$ cat config.mk
export PLATFORM = ihp-sg13g2
export DESIGN_NAME = pulse_freq_meter
export DESIGN_NICKNAME = d
export VERILOG_FILES = /design/src/rtl/pulse_freq_meter.sv
export SDC_FILE = /design/constraint.sdc
export NUM_CORES = 1
export LEC_CHECK = 0
export BUFFER_PORTS_ARGS = -buffer_cell sg13g2_buf_2
export CAP_MARGIN = 20
export CORE_UTILIZATION = 29
export CTS_BUF_LIST = sg13g2_buf_2 sg13g2_buf_4 sg13g2_buf_8
export DETAILED_ROUTE_END_ITERATION = 6
export GPL_TIMING_DRIVEN = 0
export SYNTH_ARGS = -nofsm -noshare
export SYNTH_HDL_FRONTEND = slang
export SYNTH_SLANG_ARGS = --single-unit
$ cat constraint.sdc
create_clock -name clk -period 2.05 [get_ports clk]
set_input_delay 0.1025 -clock clk [delete_from_list [all_inputs] [get_ports clk]]
set_output_delay 0.1025 -clock clk [all_outputs]
set_load 0.01 [all_outputs]
$ cat src/rtl/pulse_freq_meter.sv
// Gated frequency counter.
// Counts rising edges of an asynchronous pulse over a programmable gate
// window and, at each window end, publishes the count, a saturation flag
// and a three-way proximity classification against a target count.
//
// Handshake: result_valid is a one-cycle strobe with no back-pressure. When
// it is high, result/saturated/in_band/above/below carry the just-closed
// window. Between strobes those outputs hold their values; reset clears them.
module pulse_freq_meter #(
    parameter int CNT_W  = 12,
    parameter int GATE_W = 24,
    parameter int CFG_W  = 2,
    parameter int GATE0  = 1000,
    parameter int GATE1  = 2000,
    parameter int GATE2  = 4000,
    parameter int GATE3  = 8000,
    parameter int TOL    = 2
) (
    input  logic             clk,
    input  logic             rst,
    input  logic             en,
    input  logic [CFG_W-1:0] cfg_sel,
    input  logic             pulse_in,
    input  logic [CNT_W-1:0] target,
    output logic [CNT_W-1:0] result,
    output logic             result_valid,
    output logic             saturated,
    output logic             in_band,
    output logic             above,
    output logic             below
);

    typedef enum logic [0:0] {
        IDLE  = 1'b0,
        COUNT = 1'b1
    } state_t;

    localparam logic [CNT_W-1:0] CNT_MAX = '1;
    // One extra bit so target+TOL and count+TOL cannot wrap.
    localparam logic [CNT_W:0]   TOL_X   = (CNT_W+1)'(TOL);

    // Last gate-counter value of a window for a given select. Selects past
    // the four defined entries reuse the longest gate.
    function automatic logic [GATE_W-1:0] gate_last(input logic [CFG_W-1:0] sel);
        logic [GATE_W-1:0] val;
        int                idx;
        idx = int'(sel);
        case (idx)
            0:       val = GATE_W'(GATE0 - 1);
            1:       val = GATE_W'(GATE1 - 1);
            2:       val = GATE_W'(GATE2 - 1);
            default: val = GATE_W'(GATE3 - 1);
        endcase
        return val;
    endfunction

    state_t             state;
    state_t             state_next;

    logic               s1;
    logic               s2;
    logic               s3;
    logic               edge_det;

    logic [CFG_W-1:0]   cfg_q;
    logic               cfg_chg;

    logic [GATE_W-1:0]  gcnt;
    logic [CNT_W-1:0]   ecnt;
    logic [CNT_W-1:0]   ecnt_next;
    logic               at_end;

    logic               clr_cnt;
    logic               run_cnt;
    logic               win_end;

    logic [CNT_W:0]     fin_x;
    logic [CNT_W:0]     tgt_x;
    logic               above_c;
    logic               below_c;
    logic               in_band_c;

    // Two-flop synchroniser plus one delay flop for rising-edge detection.
    always_ff @(posedge clk) begin
        if (rst) begin
            s1 <= 1'b0;
            s2 <= 1'b0;
            s3 <= 1'b0;
        end else begin
            s1 <= pulse_in;
            s2 <= s1;
            s3 <= s2;
        end
    end

    assign edge_det = s2 & ~s3;

    // Registered gate select; a difference against the live input is a change.
    always_ff @(posedge clk) begin
        if (rst) begin
            cfg_q <= '0;
        end else begin
            cfg_q <= cfg_sel;
        end
    end

    assign cfg_chg = (cfg_sel != cfg_q);
    assign at_end  = (gcnt == gate_last(cfg_q));

    // Count including this cycle's edge, pinned at the maximum instead of wrapping.
    assign ecnt_next = (edge_det && (ecnt != CNT_MAX)) ? ecnt + CNT_W'(1) : ecnt;

    // Proximity compare of the closing count against the live target.
    assign fin_x     = {1'b0, ecnt_next};
    assign tgt_x     = {1'b0, target};
    assign above_c   = fin_x > (tgt_x + TOL_X);
    assign below_c   = (fin_x + TOL_X) < tgt_x;
    assign in_band_c = ~above_c & ~below_c;

    // State register.
    always_ff @(posedge clk) begin
        if (rst) begin
            state <= IDLE;
        end else begin
            state <= state_next;
        end
    end

    // Next state and counter control. Priority in COUNT: en low, then a
    // select change, then window end, then plain counting.
    always_comb begin
        state_next = state;
        clr_cnt    = 1'b0;
        run_cnt    = 1'b0;
        win_end    = 1'b0;
        case (state)
            IDLE: begin
                clr_cnt = 1'b1;
                if (en) begin
                    state_next = COUNT;
                end
            end
            COUNT: begin
                if (!en) begin
                    state_next = IDLE;
                    clr_cnt    = 1'b1;
                end else if (cfg_chg) begin
                    clr_cnt = 1'b1;
                end else if (at_end) begin
                    win_end = 1'b1;
                    clr_cnt = 1'b1;
                end else begin
                    run_cnt = 1'b1;
                end
            end
            default: begin
                state_next = IDLE;
                clr_cnt    = 1'b1;
            end
        endcase
    end

    // Gate and edge counters; clearing makes the next window start at once.
    always_ff @(posedge clk) begin
        if (rst) begin
            gcnt <= '0;
            ecnt <= '0;
        end else if (clr_cnt) begin
            gcnt <= '0;
            ecnt <= '0;
        end else if (run_cnt) begin
            gcnt <= gcnt + GATE_W'(1);
            ecnt <= ecnt_next;
        end
    end

    // Published results: updated only on a window end, cleared by reset.
    always_ff @(posedge clk) begin
        if (rst) begin
            result       <= '0;
            result_valid <= 1'b0;
            saturated    <= 1'b0;
            in_band      <= 1'b0;
            above        <= 1'b0;
            below        <= 1'b0;
        end else begin
            result_valid <= win_end;
            if (win_end) begin
                result    <= ecnt_next;
                saturated <= (ecnt_next == CNT_MAX);
                in_band   <= in_band_c;
                above     <= above_c;
                below     <= below_c;
            end
        end
    end

endmodule

=== After elaboration in Yosys (flattened, before gate mapping) ===
Index checks and enable logic that the tools add are counted.

* Bitwise logic cells: 6
* Equal/unequal tests: 6
* Muxes and demuxes: 14
* Add/sub/neg operators: 4
* Reduce and logical (&&, ||, !) cells: 3
* Magnitude comparators: 2

{| class="wikitable"
|+ Operators with widths
! cell !! count
|-
| case mux 13 bit (3 select lines) || 1
|-
| adder 12 x 2 -> 13 bit (second input constant) || 2
|-
| adder 24 x 1 -> 24 bit (second input constant) || 1
|-
| equality test 24 bit || 1
|-
| > comparator 12 x 13 -> 1 bit || 1
|-
| < comparator 13 x 12 -> 1 bit || 1
|-
| adder 12 x 1 -> 12 bit (second input constant) || 1
|-
| equality test 12 bit (second input constant) || 1
|-
| two-way mux 12 bit || 1
|-
| != test 12 bit (second input constant) || 1
|-
| two-way mux 1 bit || 11
|-
| NOT 1 bit || 4
|-
| bitwise AND 1 bit || 2
|-
| equality test 2 x 1 -> 1 bit (second input constant) || 1
|-
| equality test 2 bit (second input constant) || 1
|-
| logical NOT 2 bit || 1
|-
| != test 2 bit || 1
|-
| case mux 1 bit (2 select lines) || 1
|-
| OR reduction 2 bit || 1
|-
| logical AND 1 bit || 1
|}

* Output and inout bits: 17
* Input port bits: 18
* Flip-flop bits (word level): 59
* Logic and storage cells: 48

=== Depth between registers and ports, before layout ===
Gate-level depths: netlist of run 1.

* Depth in word-level cells: 8
* Mapped depth: 13
* Gate-level depth less buffers: 9

=== Worst setup path before layout of run 1 ===
OpenSTA, ideal clock, no wires.

* Path kind: register -> register
* Start point: register ecnt[5]
* End point: register below
* Setup slack: 0.237 ns
* Buffers on the path: 4
* Period minus slack after synthesis: 1.813 ns
* Required time: 1.912 ns
* Stages on the path, launching flop included: 14
* Setup time: 0.138 ns
* Arrival time: 1.675 ns
* Cells stage by stage: dfrbpq_1 > buf_8 > nand4_1 > buf_4 > nor4_2 > and4_1 > buf_8 > or2_1 > buf_2 > xnor2_1 > a221oi_1 > and3_1 > nand4_1 > a221oi_1

* Longest elaborated chain between the ends: 5
* Elaborated cells on any way between the ends: 6
* Classes of those cells: 2 x add/sub; 1 x order compare; 1 x eq/ne; 1 x mux; 1 x reduce/logical

{| class="wikitable"
|+ Ends and longest elaborated chain
! element !! line !! text
|-
| from (decl) || 69 || <nowiki>logic [CNT_W-1:0] ecnt;</nowiki>
|-
| from (signal assigned) || 173 || <nowiki>ecnt <= ecnt_next;</nowiki>
|-
| branches (longest 2 deep; another with adder 12 x 1 -> 12 bit) || n/a ||
|-
| two-way mux 12 bit (*) || 111 || <nowiki>assign ecnt_next = (edge_det && (ecnt != CNT_MAX)) ? ecnt + CNT_W'(1) : ecnt;</nowiki>
|-
| adder 12 x 2 -> 13 bit (*) || 117 || <nowiki>assign below_c = (fin_x + TOL_X) < tgt_x;</nowiki>
|-
| < comparator 13 x 12 -> 1 bit (*) || 117 ||
|-
| to (signal assigned) || 193 || <nowiki>below <= below_c;</nowiki>
|-
| to (decl) || 30 || <nowiki>output logic below</nowiki>
|}

Every way passes the cells marked *.
A chain may end at the register's enable or synchronous reset.

=== Worst setup path in the final report of run 1 ===
Same ends and word-level chain as after synthesis.

==> flow_metrics.py, run 1 <==
metrics = {
    "worst_setup_path": {
        "crit_slowest_cell": "and4_1",
        "worstPathMaxFanout": 5,
        "crit_arrival_ns": 2.11,
        "cp.required_ns": 2.13,
        "cpPeakStageDelay_ns": 0.21,
        "crit_type": "reg -> reg",
        "cp-start-kind": "flip-flop",
        "worst_setup_path_end_kind": "flip-flop",
        "crit_chain": "buf_8 > nand4_1 > buf_4 > buf_16 > nor4_2 > and4_1 > buf_8 > or2_1 > xnor2_1 > a221oi_1 > and3_1 > nand4_1 > a221oi_1",
    },
    "power_and_ir_drop": {
        "vdd_drop_max_mv": 14.17,
        "internal-power_w": 0.002211,
        "power.switching_w": 0.0003994,
        "leakagePower_nw": 1050,
        "clockPowerShare_pct": 36.0,
        "p_comb_share_pct": 4.1,
        "seq_power_share_pct": 60.0,
        "totalPowerFinal_w": 0.002611,
        "p_per_area_nw_per_um2": 277.9,
        "power.share.switching_pct": 15.30,
    },
    "floorplanning": {
        "dieArea_um2": 39050,
        "core_area_um2": 25760,
        "taps": 0,
        "start_util_pct": 29.77,
        "die_w_um": 197.6,
        "num_rows": 42,
        "pin_count": 35,
        "die_h_um": 197.6,
    },
    "sta": {
        "clock_skew_ns": 0.005952,
        "tightest_slew_ns": 0.2956,
        "max_freq_mhz": 492.9,
        "setup_viol": 0,
        "rsz0062_at_grt": "yes",
        "fin_crit_ns": 2.029,
        "relSlewSlack_pct": 88.21,
        "timing.final.ws_setup_ns": 0.02113,
        "drv_fanout": 1,
        "drv_slew": 0,
        "hold_viol": 0,
        "period_share_pct": 98.97,
    },
    "clock_network": {
        "cts_buffer_depth": 2,
        "clock_latency_ns": 0.23,
        "path_clk_slew_ns": 0.03,
        "root_buffer": "buf_8",
        "htreeDepth": 4,
        "cts_sinks": 59,
        "cts_buffers": 17,
        "tritoncts": "done",
        "hold_buffers": 0,
    },
    "placement": {
        "pre_cts_slack_ns": -0.2861,
        "hpwl_mm": 12.53,
        "gp_congestion": 0.4698,
        "io_buffers": 28,
    },
    "detailed_routing": {
        "dr.pass1.iters": 4,
        "wl_metal4_um": 637,
        "viasPerCell": 5.849,
        "wirelength_mm": 16.24,
        "top_layer_used": "Metal4",
        "wire_per_inst_um": 22.68,
        "wl_metal3_mm": 6.664,
        "drtIter0Drc": 283,
        "antenna_left": 0,
        "num_vias": 4188,
        "drc_errors": 0,
        "wl_metal2_mm": 8.936,
    },
    "logic_synthesis": {
        "syn_avg_cell_area_um2": 13.84,
        "synth-seq-cells": 59,
        "synthesis.area_um2": 7668,
        "synth-simple-area-share_pct": 34.12,
        "yosysTopAreaCell": "dfrbpq_1",
        "synth_comb_area_leader": "simple AND/OR/NAND/NOR gates",
        "ys_seq_area_share_pct": 37.70,
        "synth_top_area_share_pct": 37.70,
        "ys_warn_count": 1,
        "syn_inst": 554,
        "synth_compound_area_share_pct": 12.87,
        "synth.area.top_cells": "dfrbpq_1 (38%), nor2_1 (6.5%), xnor2_1 (4.4%)",
        "synth.distinct_cells": 36,
        "yosys.area_share.xor_xnor_pct": 7.194,
        "muxShareOfSynthArea_pct": 0.9465,
    },
    "layout": {
        "nets": 731,
        "final_cell_mix": "buf_1 (73), nor2_1 (67), tiehi (59), dfrbpq_1 (57), nand2_1 (43)",
        "multiInputGateArea_um2": 4313,
        "fillers": 1728,
        "n_antenna_cell": 0,
        "final_common_cell": "buf_1",
        "fin_util_pct": 36.48,
        "area_delta_synth_final_pct": 22.53,
        "drive_gt1_share_pct": 12.99,
        "regArea_um2": 2894,
    },
    "global_route": {
        "grt_pass1_vias": 4075,
        "grt_pass1_wl_mm": 25.51,
        "grt_max_degree": 17,
        "grt_usage_pct": 5.673,
        "antenna_found_initial": 0,
        "overflow": 0,
    },
    "run_status": {
        "status": "finished, violations left",
        "violations": "max-fanout violations",
    },
    "run": {
        "maxCapViolCount": 0,
    },
    "worst_hold_path": {
        "min_path_type": "in -> reg",
    },
}
-- critical path, delay by kind of cell (launching register included) --
kind	cells	cell delay [ns]
AO/OA/AOI/OAI	2	0.35
XOR/XNOR	1	0.09
AND/OR/NAND/NOR	6	0.92
buffers and inverters	4	0.36
flip-flops	1	0.18
-- final cells by class --
cell class              count  area share (%)
multi-input cells         427           45.91
flip-flops and latches     59           30.80
repair buffers             85           8.517
tie cells                  59           4.558
plain buffers              41           4.307
clock buffers              17           4.268
inverters                  23           1.352
clock inverters             5          0.2897
-- registers in the layout (all words and copies together) (netlist names) --
name / flops
above: 1
s2: 1
result_valid: 1
ecnt: 12
cfg_q: 2
gcnt: 24
below: 1
in_band: 1
s3: 1
state: 1
saturated: 1
s1: 1
result: 12
-- power groups by stage --
stage	Sequential, W	Clock (W)	Combinational (W)
after floorplan	0.00158	0	0.0000720
after global placement	0.00158	0	0.0000979
after detailed placement	0.00158	0	0.000102
after CTS	0.00157	0.000967	0.000103
after global routing	0.00157	0.00102	0.000119
final	0.00157	0.000939	0.000106
-- timing repair --
item	in CTS	in global routing
gates resized for setup	22	18
pin swaps	16	25
setup endpoints to repair	3	3
setup buffers	11	21
-- synth_stat cells (all sizes together) --
cell / number
a21o: 8
a21oi: 35
a221oi: 13
a22oi: 6
and2: 15
and3: 8
and4: 6
buf: 44
dfrbpq: 59
inv: 23
mux2: 4
nand2: 45
nand2b: 17
nand3: 26
nand3b: 3
nand4: 16
nor2: 71
nor2b: 18
nor3: 27
nor4: 13
o21ai: 34
or2: 14
or3: 4
or4: 6
tiehi: 1
xnor2: 23
xor2: 15
-- stage by stage --
step	setup TNS (ns)	hold WS, ns	cell area, µm²	cells
5_1_grt	-0.3354	0.01366	9395	716
6_report	0	0.03125	9395	716
3_5_place_dp	-0.8090	0.2549	8531	666
2_1_floorplan	0	0.1926	8089	612
3_3_place_gp	-0.06636	0.2540	8343	640
4_1_cts	0	0.01949	9123	698
-- worst paths after layout --
check / startpoint / endpoint / slack (ns) / depth (start not counted)
max: ecnt[5] / below / 0.02 / 13
min: pulse_in / s1 / 0.03 / 2
max reg2reg: ecnt[5] / below / 0.02 / 13
min reg2reg: s1 / s2 / 0.26 / 1
-- layer usage --
layer   vias up  track usage [%]
Metal2     1852            14.72
Metal5        -                0
Metal4        0          0.01134
Metal1     2216                -
Metal3      120            8.617
-- logic make-up after synthesis --
logic type                Yosys count
other                               1
buffers and inverters              67
xor gates and xnor gates           38
muxes                               4
DFF                                59
and+or+nand+nor                   289
AOI/OAI and AO/OA                  96
(Power assumes the default switching activity.)
==> inputs of run 2 (changes only) <==
- RECOVER_POWER: default -> 50
==> run 2 against run 1 <==
Compared with the run above: the flow still finishes with violations (max-fanout violations); critical endpoint unchanged; critical path type unchanged; global-route usage unchanged; first-iteration DRC count is 6.4% lower; largest cell class unchanged; via count increased by 0.24%; register-to-register slack is essentially flat.
==> flow_metrics.py, run 2 (synthesis gave the netlist of run 1 again) <==
metrics = {
    "run": {
        "maxCapViolCount": 0,
    },
    "detailed_routing": {
        "num_vias": 4198,
        "wl_metal3_mm": 6.713,
        "drtIter0Drc": 265,
        "antenna_left": 0,
        "wire_per_inst_um": 22.66,
        "dr.pass1.iters": 4,
        "wl_metal2_mm": 9.007,
        "wl_metal4_um": 505,
        "drc_errors": 0,
        "wirelength_mm": 16.23,
        "viasPerCell": 5.863,
    },
    "placement": {
        "placed_cell_area_um2": 8531,
        "pre_cts_slack_ns": -0.2861,
        "io_buffers": 28,
        "gp_congestion": 0.4698,
        "hpwl_mm": 12.53,
    },
    "power_and_ir_drop": {
        "leakagePower_nw": 1050,
        "vdd_drop_max_mv": 14.19,
        "p_per_area_nw_per_um2": 278.8,
        "totalPowerFinal_w": 0.002610,
    },
    "layout": {
        "n_antenna_cell": 0,
        "largest_reg_flops": 24,
        "nets": 731,
        "drive_gt1_share_pct": 10.47,
        "final_cell_mix": "buf_1 (91), nor2_1 (67), tiehi (59), dfrbpq_1 (57), nand2_1 (43)",
        "fillers": 1736,
        "area_delta_synth_final_pct": 22.10,
        "final_common_cell": "buf_1",
        "fin_util_pct": 36.35,
        "top_regs": "gcnt x24, ecnt x12, result x12",
        "largest-register": "gcnt",
        "design_area_um2": 9362,
    },
    "sta": {
        "period_share_pct": 98.79,
        "relSlewSlack_pct": 88.21,
        "rsz0062_at_grt": "yes",
        "clock_skew_ns": 0.005511,
        "fin_setup_tns_ns": 0,
        "fin_crit_ns": 2.025,
        "drv_fanout": 1,
        "hold_viol": 0,
        "drv_slew": 0,
        "max_freq_mhz": 493.8,
        "timing.final.ws_setup_ns": 0.02483,
        "tightest_slew_ns": 0.2957,
        "setup_viol": 0,
    },
    "floorplanning": {
        "core_area_um2": 25760,
        "num_rows": 42,
        "pin_count": 35,
        "die_h_um": 197.6,
        "dieArea_um2": 39050,
        "start_util_pct": 29.77,
        "die_w_um": 197.6,
        "taps": 0,
    },
    "clock_network": {
        "hold_buffers": 0,
        "path_clk_slew_ns": 0.03,
        "cts_sinks": 59,
        "clock_latency_ns": 0.22,
        "cts_buffer_depth": 2,
        "cts_buffers": 17,
        "tritoncts": "done",
        "htreeDepth": 4,
        "root_buffer": "buf_8",
    },
    "worst_setup_path": {
        "critPathCapture": "below",
        "rr_worst_depth": 13,
        "rrSetupSlack_ns": 0.02,
        "cp-startpoint": "ecnt[5]",
        "worstPathMaxFanout": 5,
        "crit_arrival_ns": 2.11,
        "crit_type": "reg -> reg",
        "cp.required_ns": 2.13,
        "worst_setup_path_end_kind": "flip-flop",
        "r2r_end": "below",
        "cp-start-kind": "flip-flop",
        "r2r-start": "ecnt[5]",
    },
    "global_route": {
        "antenna_found_initial": 0,
        "grt_pass1_wl_mm": 25.51,
        "overflow": 0,
        "grt_pass1_vias": 4075,
        "grt_usage_pct": 5.673,
        "grt_max_degree": 17,
    },
    "run_status": {
        "status": "finished, violations left",
        "violations": "max-fanout violations",
    },
    "worst_hold_path": {
        "min_path_type": "in -> reg",
    },
}
-- run 2: what timing repair did --
action | in CTS | in global routing
resized for setup | 22 | 18
endpoints found under the hold margin | 0 | 0
setup buffers | 11 | 21
setup endpoints to repair | 3 | 3
pin swaps | 16 | 25
-- run 2: report_power, final --
part | internal (W) | switching (W) | total (W)
Sequential | 0.00156 | 0.00000131 | 0.00157
Combinational | 0.0000375 | 0.0000682 | 0.000106
Clock | 0.000608 | 0.000329 | 0.000939
-- run 2: how the worst min path moves through the flow --
stage / cells past startpoint / to / from / slack, ns
final: 2 / s1 / pulse_in / 0.03
after global routing: 2 / s1 / pulse_in / 0.01
after CTS: 2 / s1 / pulse_in / 0.02
after detailed placement: 1 / s2 / s1 / 0.25
after global placement: 1 / s2 / s1 / 0.25
after floorplan: 1 / cfg_q[0] / cfg_sel[0] / 0.19
-- run 2: worst max-delay path, stage by stage, from the launching register on --
cell and delay [ns]:
dfrbpq_1 0.18, buf_8 0.08, nand4_1 0.11, buf_4 0.11, buf_16 0.08, nor4_2 0.18
and4_1 0.21, buf_8 0.09, or2_1 0.12, xnor2_1 0.09, a221oi_1 0.19, and3_1 0.17
nand4_1 0.13, a221oi_1 0.16
-- run 2: metrics by stage --
step                      cells  hold WS, ns
after detailed placement    666       0.2549
after floorplan             612       0.1926
after CTS                   698      0.01949
final                       716      0.03125
after global placement      640       0.2540
after global routing        716      0.01366
-- run 2: layout make-up --
class                   instances  area (µm²)  share of cell area, %
multi-input cells             427        4313                  46.07
plain buffers                  41       404.6                  4.322
flip-flops and latches         59        2894                  30.91
inverters                      23       127.0                  1.357
clock buffers                  17       401.0                  4.283
clock inverters                 5       27.22                 0.2907
tie cells                      59       428.2                  4.574
repair buffers                 85       767.5                  8.198
-- run 2: metal layers --
layer | GRT usage [%] | part of all wire (%)
Metal4 | 0.01134 | 3.1
Metal5 | 0 | 0
Metal3 | 8.617 | 41
Metal2 | 14.72 | 56
==> inputs of run 3 (changes only) <==
- ABC_AREA: default -> 1
==> run 3 against run 2 <==
Compared with the run above: the run ends with max-fanout violations, negative setup slack unresolved; first-iteration DRC count decreased by 50%; maximum frequency decreased by 9.7%; clock-buffer cell count unchanged; cell area decreased by 14%; wire length decreased by 25%; hold slack improved by 0.0084 ns; power decreased by 1.0%; die area decreased by 16%; global-route usage decreased by 0.66 points; sequential share of layout area increased by 5.2 points; largest power group unchanged.
==> flow_metrics.py, run 3 <==
metrics = {
    "global_route": {
        "overflow": 0,
        "grt_pass1_wl_mm": 19.29,
        "grt_max_degree": 17,
        "grt_pass1_vias": 3237,
        "grt_usage_pct": 5.013,
        "antenna_found_initial": 0,
    },
    "sta": {
        "tightest_slew_ns": 0.2840,
        "drv_slew": 0,
        "whs_ns": 0.03965,
        "rsz0062_at_grt": "yes",
        "timing.final.ws_setup_ns": -0.1936,
        "period_share_pct": 109.4,
        "setup_viol": 4,
        "hold_viol": 0,
        "relSlewSlack_pct": 88.67,
        "max_freq_mhz": 445.7,
        "drv_fanout": 1,
        "clock_skew_ns": 0.004662,
        "fin_crit_ns": 2.244,
    },
    "logic_synthesis": {
        "synth_commonest_cells": "nor2_1 (85), nand2_1 (76), inv_1 (60), dfrbpq_1 (59), a21oi_1 (28)",
        "yosysTopAreaCell": "dfrbpq_1",
        "synthesis.area_um2": 6234,
        "synth.area.top_cells": "dfrbpq_1 (46%), nor2_1 (9.9%), nand2_1 (8.8%)",
        "ys_dominant_reg_cell": "dfrbpq_1",
        "syn_inst": 464,
        "ys_seq_area_share_pct": 46.36,
        "ys_warn_count": 1,
        "synth.most_common_cell": "nor2_1",
        "synth.distinct_cells": 29,
        "synth_top_area_share_pct": 46.36,
        "synth-seq-cells": 59,
        "syn_avg_cell_area_um2": 13.44,
    },
    "floorplanning": {
        "num_rows": 38,
        "start_util_pct": 29.74,
        "dieArea_um2": 32990,
        "core_area_um2": 20960,
        "taps": 0,
        "pin_count": 35,
        "die_w_um": 181.6,
        "die_h_um": 181.6,
    },
    "worst_setup_path": {
        "crit_chain": "nand3_1 > nor2_2 > nand3_1 > nor2_2 > buf_1 > nand3_1 > buf_2 > buf_2 > buf_1 > buf_1 > buf_1 > buf_1 > buf_1 > buf_1 > buf_1 > buf_1 > buf_1 > buf_1 > buf_1 > buf_1 > buf_1 > buf_1 > nand2_1 > a21oi_1",
        "crit_top_cell": "buf_1",
        "r2r-start": "gcnt[0]",
        "cp-startpoint": "gcnt[0]",
        "crit_slowest_cell": "dfrbpq_2",
        "cp-start-kind": "flip-flop",
        "cp.required_ns": 2.15,
        "cpPeakStageDelay_ns": 0.19,
        "worstPathMaxFanout": 4,
        "rrSetupSlack_ns": -0.19,
        "crit_arrival_ns": 2.34,
        "crit_type": "reg -> reg",
        "worst_setup_path_end_kind": "flip-flop",
    },
    "layout": {
        "largest_reg_flops": 24,
        "nets": 666,
        "n_antenna_cell": 0,
        "largest-register": "gcnt",
        "final_cell_mix": "buf_1 (94), nor2_1 (75), nand2_1 (66), inv_1 (63), tiehi (59)",
        "fillers": 1358,
        "fin_util_pct": 38.39,
        "drive_gt1_share_pct": 14.59,
        "area_delta_synth_final_pct": 29.07,
        "final_common_cell": "buf_1",
        "top_regs": "gcnt x24, ecnt x12, result x12",
    },
    "detailed_routing": {
        "top_layer_used": "Metal4",
        "wl_metal2_mm": 7.202,
        "wl_metal3_mm": 4.655,
        "num_vias": 3364,
        "drtIter0Drc": 132,
        "antenna_left": 0,
        "viasPerCell": 5.167,
        "wl_metal4_um": 305,
        "wire_per_inst_um": 18.68,
        "wirelength_mm": 12.16,
        "dr.pass1.iters": 4,
        "drc_errors": 0,
    },
    "run": {
        "maxCapViolCount": 0,
    },
    "power_and_ir_drop": {
        "leakagePower_nw": 835.6,
        "vdd_drop_max_mv": 4.469,
        "p_per_area_nw_per_um2": 321.1,
    },
    "run_status": {
        "status": "finished, violations left",
        "violations": "max-fanout violations, negative setup slack",
    },
    "clock_network": {
        "path_clk_slew_ns": 0.03,
        "tritoncts": "done",
        "cts_sinks": 59,
        "cts_buffer_depth": 2,
        "root_buffer": "buf_8",
        "cts_buffers": 17,
        "clock_latency_ns": 0.22,
        "htreeDepth": 4,
    },
    "placement": {
        "io_buffers": 33,
        "pre_cts_slack_ns": -0.3474,
        "gp_congestion": 0.4525,
        "hpwl_mm": 8.917,
    },
    "worst_hold_path": {
        "min_path_type": "in -> reg",
        "min_from": "rst",
    },
}
## run 3: changes by cell type in the layout (fill, tap and decap cells not counted), moves of 13 or more
cell	previous run	this run
nand2_1	43	66
a221oi_1	13	0
xnor2_1	23	10
nand2b_1	17	2
inv_1	27	63
## run 3: where the power goes
| group | internal [W] | switching, W |
|---|---|---|
| Combinational | 0.0000272 | 0.0000520 |
| Sequential | 0.00157 | 0.000000875 |
| Clock | 0.000608 | 0.000330 |
| Total | 0.00220 | 0.000382 |
## run 3: timing repair
action | CTS | global route
hold buffers | 0 | 0
resized for setup | 10 | 36
hold endpoints to repair | 0 | 0
setup buffers | 42 | 33
setup endpoints to repair | 16 | 28
pin swaps | 17 | 26
## run 3: cells by family (layout without fill, tap and decap cells)
kind of cell    count (synthesis)  count (layout)  synth area share (%)
simple gates                  254             254                 33.82
compound gates                 64              64                 9.658
buf+inv                        71             200                 6.549
other cells                     1              59                0.1164
flops                          59              59                 46.36
xor+xnor                       15              15                 3.493
## run 3: final timing paths
check	end	cells after the start
worst max-delay path	gcnt[8]	24
worst min-delay path	below	2
worst max register to register	gcnt[8]	24
worst min register to register	s2	1
## run 3: area by class of cell
class | count | area (µm²) | area share [%]
Multi-Input combinational cell | 333 | 3048 | 37.88
Clock inverter | 5 | 27.22 | 0.3382
Inverter | 60 | 330.2 | 4.104
Clock buffer | 17 | 401.0 | 4.983
Buffer | 10 | 74.39 | 0.9245
Timing Repair Buffer | 108 | 831.0 | 10.33
Tie cell | 59 | 428.2 | 5.321
Sequential cell | 59 | 2907 | 36.12
## run 3: worst max-delay path: cells and delay by family, from the launching register on
family          cells  cell delay (ns)
simple gates        6             0.61
compound gates      1             0.03
flops               1             0.19
buf+inv            17             1.29
## run 3: layer usage
layer	track usage, %	up-vias
Metal1	-	1861
Metal2	13.59	1444
Metal3	7.205	59
Metal4	0	0
Metal5	0	-
## run 3: metrics by stage
step | cells | total power [W] | cell area (µm²) | TNS, ns
after floorplan | 522 | 0.001629 | 6655 | 0
after global placement | 555 | 0.001650 | 6955 | -1.118
after detailed placement | 564 | 0.001654 | 7020 | -2.315
after CTS | 628 | 0.002598 | 7789 | -0.1164
after global routing | 651 | 0.002664 | 8047 | -1.787
final | 651 | 0.002584 | 8047 | -0.3650
